$ cat src/rtl/st_packet_arbiter.sv
// Packet-granular Avalon-ST arbiter: NUM_REQ sinks share one source, whole packets at a time.
// Round-robin by default; define ST_ARB_FIXED_PRIORITY_EN for lowest-index-wins priority.
module st_packet_arbiter #(
  parameter int NUM_REQ    = 4,
  parameter int DATA_WIDTH = 16,
  localparam int IDX_WIDTH = (NUM_REQ > 1) ? $clog2(NUM_REQ) : 1
) (
  input  logic                          clk,
  input  logic                          reset,
  output logic [NUM_REQ-1:0]            st_sink_ready,
  input  logic [NUM_REQ*DATA_WIDTH-1:0] st_sink_data,
  input  logic [NUM_REQ-1:0]            st_sink_startofpacket,
  input  logic [NUM_REQ-1:0]            st_sink_endofpacket,
  input  logic [NUM_REQ-1:0]            st_sink_valid,
  input  logic                          st_source_ready,
  output logic [DATA_WIDTH-1:0]         st_source_data,
  output logic                          st_source_startofpacket,
  output logic                          st_source_endofpacket,
  output logic                          st_source_valid,
  output logic [IDX_WIDTH-1:0]          grant_idx,
  output logic                          busy
);

  typedef enum logic {IDLE, LOCKED} state_t;

  state_t               state_q, state_d;
  logic [IDX_WIDTH-1:0] grant_idx_q, grant_idx_d;
  logic [IDX_WIDTH-1:0] rr_ptr;
  logic [IDX_WIDTH-1:0] winner;
  logic                 any_valid;
  logic                 xfer;
  logic [DATA_WIDTH-1:0] sink_data [NUM_REQ];

  generate
    for (genvar gi = 0; gi < NUM_REQ; gi++) begin : g_unpack
      assign sink_data[gi] = st_sink_data[gi*DATA_WIDTH +: DATA_WIDTH];
    end
  endgenerate

  // Search upward from rr_ptr; explicit wrap keeps odd NUM_REQ in range.
  always_comb begin
    int                   cand;
    logic [IDX_WIDTH-1:0] cand_idx;
    cand      = 0;
    cand_idx  = '0;
    winner    = '0;
    any_valid = 1'b0;
    for (int k = 0; k < NUM_REQ; k++) begin
      cand = int'(rr_ptr) + k;
      if (cand >= NUM_REQ) cand = cand - NUM_REQ;
      cand_idx = IDX_WIDTH'(cand);
      if (!any_valid && st_sink_valid[cand_idx]) begin
        any_valid = 1'b1;
        winner    = cand_idx;
      end
    end
  end

  always_comb begin
    st_sink_ready           = '0;
    st_source_data          = '0;
    st_source_startofpacket = 1'b0;
    st_source_endofpacket   = 1'b0;
    st_source_valid         = 1'b0;
    if (state_q == LOCKED) begin
      st_source_data               = sink_data[grant_idx_q];
      st_source_startofpacket      = st_sink_startofpacket[grant_idx_q];
      st_source_endofpacket        = st_sink_endofpacket[grant_idx_q];
      st_source_valid              = st_sink_valid[grant_idx_q];
      st_sink_ready[grant_idx_q]   = st_source_ready;
    end
  end

  assign xfer = st_source_valid && st_source_ready;

  always_comb begin
    state_d     = state_q;
    grant_idx_d = grant_idx_q;
    case (state_q)
      IDLE: begin
        if (any_valid) begin
          grant_idx_d = winner;
          state_d     = LOCKED;
        end
      end
      LOCKED: begin
        if (xfer && st_source_endofpacket) state_d = IDLE;
      end
      default: state_d = IDLE;
    endcase
  end

`ifdef ST_ARB_FIXED_PRIORITY_EN
  assign rr_ptr = '0;
`else
  logic [IDX_WIDTH-1:0] rr_ptr_q, rr_ptr_d;

  always_comb begin
    rr_ptr_d = rr_ptr_q;
    if (state_q == LOCKED && xfer && st_source_endofpacket) begin
      rr_ptr_d = (grant_idx_q == IDX_WIDTH'(NUM_REQ - 1)) ? '0 : grant_idx_q + 1'b1;
    end
  end

  always_ff @(posedge clk or posedge reset) begin
    if (reset) rr_ptr_q <= '0;
    else       rr_ptr_q <= rr_ptr_d;
  end

  assign rr_ptr = rr_ptr_q;
`endif

  always_ff @(posedge clk or posedge reset) begin
    if (reset) begin
      state_q     <= IDLE;
      grant_idx_q <= '0;
    end else begin
      state_q     <= state_d;
      grant_idx_q <= grant_idx_d;
    end
  end

  assign grant_idx = grant_idx_q;
  assign busy      = (state_q == LOCKED);

endmodule

$ cat config.mk
export PLATFORM = ihp-sg13g2
export DESIGN_NAME = st_packet_arbiter
export DESIGN_NICKNAME = d
export VERILOG_FILES = /design/src/rtl/st_packet_arbiter.sv
export SDC_FILE = /design/constraint.sdc
export NUM_CORES = 1
export LEC_CHECK = 0
export BUFFER_PORTS_ARGS = -buffer_cell sg13g2_buf_2
export CAP_MARGIN = 20
export CELL_PAD_IN_SITES_DETAIL_PLACEMENT = 2
export CELL_PAD_IN_SITES_GLOBAL_PLACEMENT = 2
export CORE_ASPECT_RATIO = 0.7
export CORE_UTILIZATION = 18
export DETAILED_ROUTE_END_ITERATION = 16
export MAX_ROUTING_LAYER = Metal4
export PLACE_DENSITY = 0.81
export SYNTH_ARGS = -nofsm -noshare
export SYNTH_HDL_FRONTEND = slang
export SYNTH_SLANG_ARGS = --single-unit
$ cat constraint.sdc
create_clock -name clk -period 0.9 [get_ports clk]
set_clock_uncertainty 0.15 [all_clocks]
set_input_delay 0.045 -clock clk [delete_from_list [all_inputs] [get_ports clk]]
set_output_delay 0.045 -clock clk [all_outputs]
set_load 0.03 [all_outputs]
==> results.ini, run 1 <==
[status]
status = finished with violations
violations = negative setup slack

[setup_path]
crit_type = flop to output port
critPathMaxFanout = 8
arrival_ns = 0.95
crit_required_ns = 0.70
start_kind = flop
worstSetupStartpoint = grant_idx[0]
timing.rr.start = grant_idx[0]
critPathMaxStageDelay_ns = 0.24
rrSetupSlack_ns = -0.19
crit_chain = buf_8 > mux4_1 > and2_2 > buf_2
cp_slowest_cell = mux4_1
endpoint_kind = output port

[yosys]
syn_inst = 91
synth.area.top_cells = mux4_1, dfrbpq_1, and2_1
synthTopCellsByCount = and2_1, mux4_1, nand2_1
postSynthAreaPerCell_sq_um = 17.81
yosysTopAreaCellShare_pct = 44.68
synth_nets = 170
synth-seq-area-share_pct = 15.12
synth_area_sq_mm = 0.001620
synth_top_cell_by_area = mux4_1
synth.distinct_cells = 21
synth.ff_latch_count = 5
ys_warn_count = 1
yosys_most_used_dff = dfrbpq_1

[die]
rows = 20
start_util_pct = 19.00
core_area_sq_mm = 0.008528
tapCellCount = 0
pin_count = 105
dieWidth_um = 148.4
die_area_sq_mm = 0.01697
die_y_um = 114.4

[timing]
tightest_slew_ns = 0.1815
fin_ws_ns = -0.2439
final_hold_viol_count = 0
drv_fanout = 0
slew_headroom_pct = 92.76
timing.fmax_ghz = 0.8742
report.final.slew_viol_count = 0
rsz0062_at_grt = true
finalSetupViolCount = 27
min_period_over_period_pct = 127.1
fin_crit_ns = 1.144

[drt]
drt_iter0_drc = 41
metal3_length_mm = 3.344
drt_wl_total_mm = 7.199
drc = 0
via_count = 1122
first_pass_iters = 2
postRouteAntennaNets = 0
post_drt_via_cell_ratio = 5.031
routedWlPerCell_um = 32.28
metal2_length_mm = 3.851
route.metal4.wl_um = 3

[place]
gp_congestion = 0.6459
dp_hpwl_mm = 6.275
place_ws_ns = -0.1240
portBuffers = 104

[clock_tree]
root_buffer = buf_4
clock_latency_ns = 0.16
clk_pin_slew_worst_paths_ns = 0.03
ctsLongestPathBuffers = 2
numClockSinks = 5
cts_tree = done
htreeDepth = 1
cts_buffers = 3

[finish]
syn_to_final_growth_pct = 95.74
fillCellCount = 602
drive_gt1_share_pct = 66.82
nNetsFinal = 303
postLayoutCoreUtil_pct = 37.19
diodes = 0
regArea_sq_um = 250.4
multi_input_area_sq_mm = 0.001290

[grt]
grt_pass1_vias = 1275
grt_first_pass_wirelength_mm = 9.964
overflow = 0
grt_start_max_net_pins = 9
antenna_found_initial = 0
grt_use_total_pct = 7.579

[job]
maxCapViolCount = 0

[worst_hold_path]
hold_class = primary input to asynchronous set/reset pin

[pwr]
p_leak_nw = 356.1
power_density_mw_per_mm2 = 1471
vdd_drop_max_mv = 24.30

## logic make-up (layout without fill, tap and decap cells)
group,after synthesis,count (layout),share of synthesized area [%]
buffers and inverters,12,144,9.183
AO/OA/AOI/OAI,13,13,7.503
flip-flops,5,5,15.12
AND/OR/NAND/NOR,40,40,21.50
multiplexers,20,20,45.80
XOR/XNOR,1,1,0.8959
## flip-flops by register name (all words and copies together), names as in the netlist
register	cells
busy	1
grant_idx	2
rr_ptr	2
## worst paths after layout
path,endpoint,cells after the start
worst max-delay path,st_source_data[2],4
worst min register to register,rr_ptr[0],2
worst max register to register,rr_ptr[1],6
max in group asynchronous,busy,2
min in group clk,rr_ptr[0],4
worst min-delay path,rr_ptr[1],2
## report_power, final
part / internal (mW) / switching, mW
combinational: 2.35 / 1.57
sequential: 0.453 / 0.0966
clock: 0.125 / 0.0643
total: 2.93 / 1.73
## through the flow
stage / setup TNS, ns / total power [mW] / std cells / cell area, sq um / hold slack, ns
CTS: -5.534 / 4.492 / 218 / 3050 / 0.05122
global placement: -1.637 / 3.695 / 209 / 2713 / 0.1482
floorplan: -1.728 / 2.848 / 91 / 1671 / 0.06442
detailed placement: -1.979 / 3.740 / 209 / 2713 / 0.1494
global route: -6.694 / 4.922 / 223 / 3172 / 0.05909
finish: -5.168 / 4.665 / 223 / 3172 / 0.04954
## worst max-delay path: cells and delay by family, from the launching register on
| family | cells | cell delay [ns] |
|---|---|---|
| buffers and inverters | 2 | 0.23 |
| flip-flops | 1 | 0.22 |
| multiplexers | 1 | 0.24 |
| AND/OR/NAND/NOR | 1 | 0.10 |
## area by class of cell
type,instances,area share [%]
Inverter,4,0.6865
Sequential cell,5,7.895
Multi-Input combinational cell,74,40.68
Clock inverter,1,0.1716
Timing Repair Buffer,136,49.20
Clock buffer,3,1.373
## placed cells by master (no fill, tap or decap), drive strengths merged
| cell type | count |
|---|---|
| buf | 138 |
| and2 | 20 |
| mux4 | 19 |
| nand2 | 7 |
| o21ai | 6 |
| nor2 | 6 |
| a21oi | 6 |
| inv | 5 |
| dfrbpq | 5 |
| nor3 | 2 |
| nand2b | 2 |
| nor2b | 1 |
| nor4 | 1 |
| nand3 | 1 |
| xnor2 | 1 |
| a21o | 1 |
| mux2 | 1 |
| dlygate4sd3 | 1 |
## routing by layer
| layer | vias up | part of all wire, % | GRT usage (%) |
|---|---|---|---|
| Metal5 | - | 0 | - |
| Metal4 | 0 | 0.042 | 0 |
| Metal3 | 4 | 46 | 9.208 |
| Metal2 | 489 | 53 | 12.94 |
| Metal1 | 629 | - | - |
## what timing repair did
item                                    4_1_cts  5_1_grt
endpoints found under the hold margin         1        0
endpoints found under the setup margin       29       28
cloned                                        0        0
resized for setup                            32       13
pin swaps                                     6        8
setup buffers                                 5        6
hold buffers                                  1        0
(Power assumes the default switching activity.)
==> run 2: changes to the inputs <==
--- a/config.mk
+++ b/config.mk
@@ -10,6 +10,7 @@
 export CELL_PAD_IN_SITES_DETAIL_PLACEMENT = 2
 export CELL_PAD_IN_SITES_GLOBAL_PLACEMENT = 2
 export CORE_ASPECT_RATIO = 0.7
+export CORE_MARGIN = 24
 export CORE_UTILIZATION = 18
 export DETAILED_ROUTE_END_ITERATION = 16
 export MAX_ROUTING_LAYER = Metal4
==> results.ini, run 2 (synthesis results as in run 1) <==
[timing]
slew_headroom_pct = 92.71
report.final.slew_viol_count = 0
rsz0062_at_grt = true
tightest_slew_ns = 0.1829
timing.fmax_ghz = 0.8835
finalSetupViolCount = 28
final_hold_viol_count = 0
fin_crit_ns = 1.132
fin_ws_ns = -0.2319
whs_ns = 0.04833
drv_fanout = 0
min_period_over_period_pct = 125.8

[finish]
postLayoutCoreUtil_pct = 38.77
nNetsFinal = 302
most-common-layout-cells = buf_2, buf_8, mux4_1
layout_commonest_cell = buf_2
syn_to_final_growth_pct = 104.9
fillCellCount = 590
drive_gt1_share_pct = 68.92
diodes = 0
final_cell_area_sq_mm = 0.003320
layoutNonFillerInstCount = 222

[place]
placed_cell_area_sq_mm = 0.002718
gp_congestion = 0.7709
dp_hpwl_mm = 6.905
place_ws_ns = -0.1514
portBuffers = 104
place_inst = 205

[setup_path]
start_kind = flop
cp_slowest_cell = dfrbpq_2
critPathMaxStageDelay_ns = 0.25
crit_chain = buf_8 > mux4_1 > and2_2 > buf_8
critical_path_depth = 4
crit_top_cell = buf_8
crit_type = flop to output port
crit_required_ns = 0.70
critical_path.top_delay_family = flip-flops
rr_worst_depth = 5
arrival_ns = 0.94
critPathMaxFanout = 7
endpoint_kind = output port
path_buf_inv = 2

[worst_hold_path]
hold_class = primary input to asynchronous set/reset pin

[pwr]
p_leak_nw = 357.0
vdd_drop_max_mv = 12.15
power_density_mw_per_mm2 = 1524

[grt]
grt_pass1_vias = 1371
grt_start_max_net_pins = 9
grt_use_total_pct = 6.867
grt_first_pass_wirelength_mm = 10.92
overflow = 0
antenna_found_initial = 0

[drt]
via_count = 1159
metal2_length_mm = 4.605
post_drt_via_cell_ratio = 5.221
metal3_length_mm = 3.205
first_pass_iters = 4
postRouteAntennaNets = 0
drc = 0
drt_wl_total_mm = 7.827
drt_iter0_drc = 64
route.metal4.wl_um = 16
routedWlPerCell_um = 35.26

[die]
core_area_sq_mm = 0.008564
die_area_sq_mm = 0.02056
rows = 20
start_util_pct = 18.92
dieWidth_um = 161.4
pin_count = 105
tapCellCount = 0
die_y_um = 127.4

[clock_tree]
numClockSinks = 5
cts_tree = done
clk_pin_slew_worst_paths_ns = 0.03
htreeDepth = 1
ctsLongestPathBuffers = 2
clock_latency_ns = 0.16
root_buffer = buf_4
cts_buffers = 3

[job]
maxCapViolCount = 0

[status]
violations = negative setup slack
status = finished with violations

-- run 2: area by class of cell --
| cell class | count | area, sq um | share of cell area, % |
|---|---|---|---|
| Sequential cell | 5 | 250.4 | 7.541 |
| Clock buffer | 3 | 43.55 | 1.311 |
| Clock inverter | 1 | 5.443 | 0.1639 |
| Inverter | 4 | 23.59 | 0.7104 |
| Timing Repair Buffer | 135 | 1691 | 50.93 |
| Multi-Input combinational cell | 74 | 1306 | 39.34 |
-- run 2: repair_timing --
action | 4_1_cts | 5_1_grt
setup buffers | 7 | 6
pin swaps | 12 | 8
hold endpoints to repair | 1 | 0
endpoints found under the setup margin | 30 | 31
resized for setup | 54 | 14
hold buffers | 1 | 0
-- run 2: path summary, 6_finish.rpt --
check	to	slack, ns	from
min in group clk	rr_ptr[1]	0.06	st_source_ready
max in group asynchronous	grant_idx[0]	0.53	reset
worst min-delay path	rr_ptr[1]	0.05	reset
worst max register to register	rr_ptr[0]	-0.20	grant_idx[1]
worst max-delay path	st_source_data[11]	-0.23	grant_idx[0]
worst min register to register	rr_ptr[0]	0.18	rr_ptr[0]
-- run 2: per-stage QoR --
step | power, mW | TNS, ns
4_1_cts | 5.019 | -5.870
2_1_floorplan | 2.848 | -1.728
3_3_place_gp | 3.764 | -1.858
5_1_grt | 5.342 | -6.739
6_report | 5.059 | -5.299
3_5_place_dp | 3.816 | -2.105
-- run 2: power by group --
group          switching, mW  total [mW]  internal (mW)
clock network         0.0647       0.190          0.125
logic                   1.61        4.29           2.67
registers              0.130       0.584          0.454
total                   1.81        5.06           3.25
-- run 2: layer usage --
metal | GRT usage, % | part of all wire [%]
Metal3 | 7.545 | 41
Metal2 | 12.83 | 59
Metal5 | - | 0
Metal4 | 0 | 0.20
==> run 3: changes to the inputs <==
--- a/config.mk
+++ b/config.mk
@@ -12,6 +12,7 @@
 export CORE_ASPECT_RATIO = 0.7
 export CORE_MARGIN = 24
 export CORE_UTILIZATION = 18
+export CTS_BUF_LIST = sg13g2_buf_16
 export DETAILED_ROUTE_END_ITERATION = 16
 export MAX_ROUTING_LAYER = Metal4
 export PLACE_DENSITY = 0.81
==> results.ini, run 3 (synthesis results as in run 1) <==
[setup_path]
crit_chain = buf_8 > mux4_1 > and2_2 > buf_8
timing.rr.end = rr_ptr[0]
crit_top_cell = buf_8
cp_slowest_cell = dfrbpq_2
path_buf_inv = 2
endpoint_kind = output port
critPathMaxStageDelay_ns = 0.25
critPathMaxFanout = 7
rrSetupSlack_ns = -0.13
crit_required_ns = 0.70
arrival_ns = 0.89
timing.rr.start = grant_idx[0]
start_kind = flop
critical_path.top_delay_family = flip-flops
rr_worst_depth = 6
crit_type = flop to output port

[finish]
diodes = 0
most-common-layout-cells = buf_2, buf_8, mux4_1
layout_commonest_cell = buf_2
syn_to_final_growth_pct = 102.8
layoutNonFillerInstCount = 214
postLayoutCoreUtil_pct = 38.37
regArea_sq_um = 250.4
drive_gt1_share_pct = 69.63
final_cell_area_sq_mm = 0.003286
nNetsFinal = 294
multi_input_area_sq_mm = 0.001299
fillCellCount = 586

[drt]
drt_iter0_drc = 57
routedWlPerCell_um = 35.91
drt_wl_total_mm = 7.684
drc = 0
postRouteAntennaNets = 0
first_pass_iters = 4
post_drt_via_cell_ratio = 5.280
via_count = 1130

[timing]
rsz0062_at_grt = true
fin_crit_ns = 1.089
min_period_over_period_pct = 120.9
slew_headroom_pct = 92.81
tightest_slew_ns = 0.1802
whs_ns = 0.04369
final_hold_viol_count = 0
fin_ws_ns = -0.1885
finalSetupViolCount = 27
report.final.slew_viol_count = 0
timing.fmax_ghz = 0.9187
drv_fanout = 0

[pwr]
swShare_pct = 34.22
power_density_mw_per_mm2 = 1605
clock_power_share_pct = 11.3
p_leak_nw = 361.3
p_int_mw = 3.468
switchingPower_mw = 1.805
p_comb_share_pct = 77.6
vdd_drop_max_mv = 12.61
p_seq_share_pct = 11.1

[clock_tree]
ctsLongestPathBuffers = 2
clk_pin_slew_worst_paths_ns = 0.02
htreeDepth = 1
root_buffer = buf_16
clock_latency_ns = 0.12
numClockSinks = 5
cts_buffers = 3
cts_tree = done

[place]
dp_hpwl_mm = 6.905
portBuffers = 104
placed_cell_area_sq_mm = 0.002718
place_inst = 205
gp_congestion = 0.7709

[die]
rows = 20
tapCellCount = 0
core_area_sq_mm = 0.008564
start_util_pct = 18.92
dieWidth_um = 161.4
die_y_um = 127.4
pin_count = 105
die_area_sq_mm = 0.02056

[grt]
grt_start_max_net_pins = 9
antenna_found_initial = 0
grt_use_total_pct = 6.827
grt_pass1_vias = 1340
grt_first_pass_wirelength_mm = 10.84
overflow = 0

[worst_hold_path]
hold_depth = 3
holdPathEnd = busy
worstHoldStart = st_source_ready
hold_class = primary input to flop

[status]
violations = negative setup slack
status = finished with violations

[job]
maxCapViolCount = 0

run 3: cell count changes in the layout (fill, tap and decap cells not counted), sizes merged:
cell / delta
buf: -7
dlygate4sd3: -1
run 3: layout make-up:
cell class	count	share of cell area (%)
Inverter	4	0.7178
Multi-Input combinational cell	74	39.54
Timing Repair Buffer	127	47.82
Clock inverter	1	0.1657
Sequential cell	5	7.620
Clock buffer	3	4.141
run 3: through the flow:
stage | setup slack (ns) | setup TNS [ns] | power (mW)
3_3_place_gp | -0.1267 | -1.858 | 3.764
4_1_cts | -0.2137 | -4.725 | 5.224
5_1_grt | -0.2318 | -5.361 | 5.553
3_5_place_dp | -0.1514 | -2.105 | 3.816
6_report | -0.1885 | -4.010 | 5.273
2_1_floorplan | -0.1428 | -1.728 | 2.848
run 3: power by group through the flow:
stage / Clock [mW] / Sequential (mW) / Combinational (mW)
floorplan: 0 / 0.559 / 2.29
global placement: 0 / 0.573 / 3.19
detailed placement: 0 / 0.576 / 3.24
CTS: 0.602 / 0.579 / 4.04
global route: 0.615 / 0.603 / 4.34
finish: 0.596 / 0.585 / 4.09
run 3: worst reg2reg max path, delay by kind of cell (launching register included):
kind	cells	stage delay, ns
flops	1	0.25
mux	1	0.14
buf+inv	1	0.11
simple gates	3	0.21
compound gates	1	0.04
run 3: layer usage:
layer / vias to the layer above / GRT usage (%) / wire length [um]
Metal5: - / - / 0
Metal1: 610 / - / -
Metal3: 7 / 7.545 / 3198
Metal2: 513 / 12.70 / 4475
Metal4: 0 / 0 / 10
run 3: how the worst max path moves through the flow:
stage                 startpoint                      end  slack, ns  cells after the start
floorplan           grant_idx[1]                rr_ptr[1]      -0.14                      6
global placement    grant_idx[0]  st_source_startofpacket      -0.13                      4
detailed placement  grant_idx[0]  st_source_startofpacket      -0.15                      4
CTS                 grant_idx[0]        st_source_data[8]      -0.21                      4
global route        grant_idx[0]        st_source_data[6]      -0.23                      4
finish              grant_idx[0]       st_source_data[11]      -0.19                      4
run 3: timing repair:
item,CTS,global route
setup endpoints to repair,29,31
pin swaps,9,8
gates resized for setup,47,13
hold buffers,0,0
setup buffers,5,1
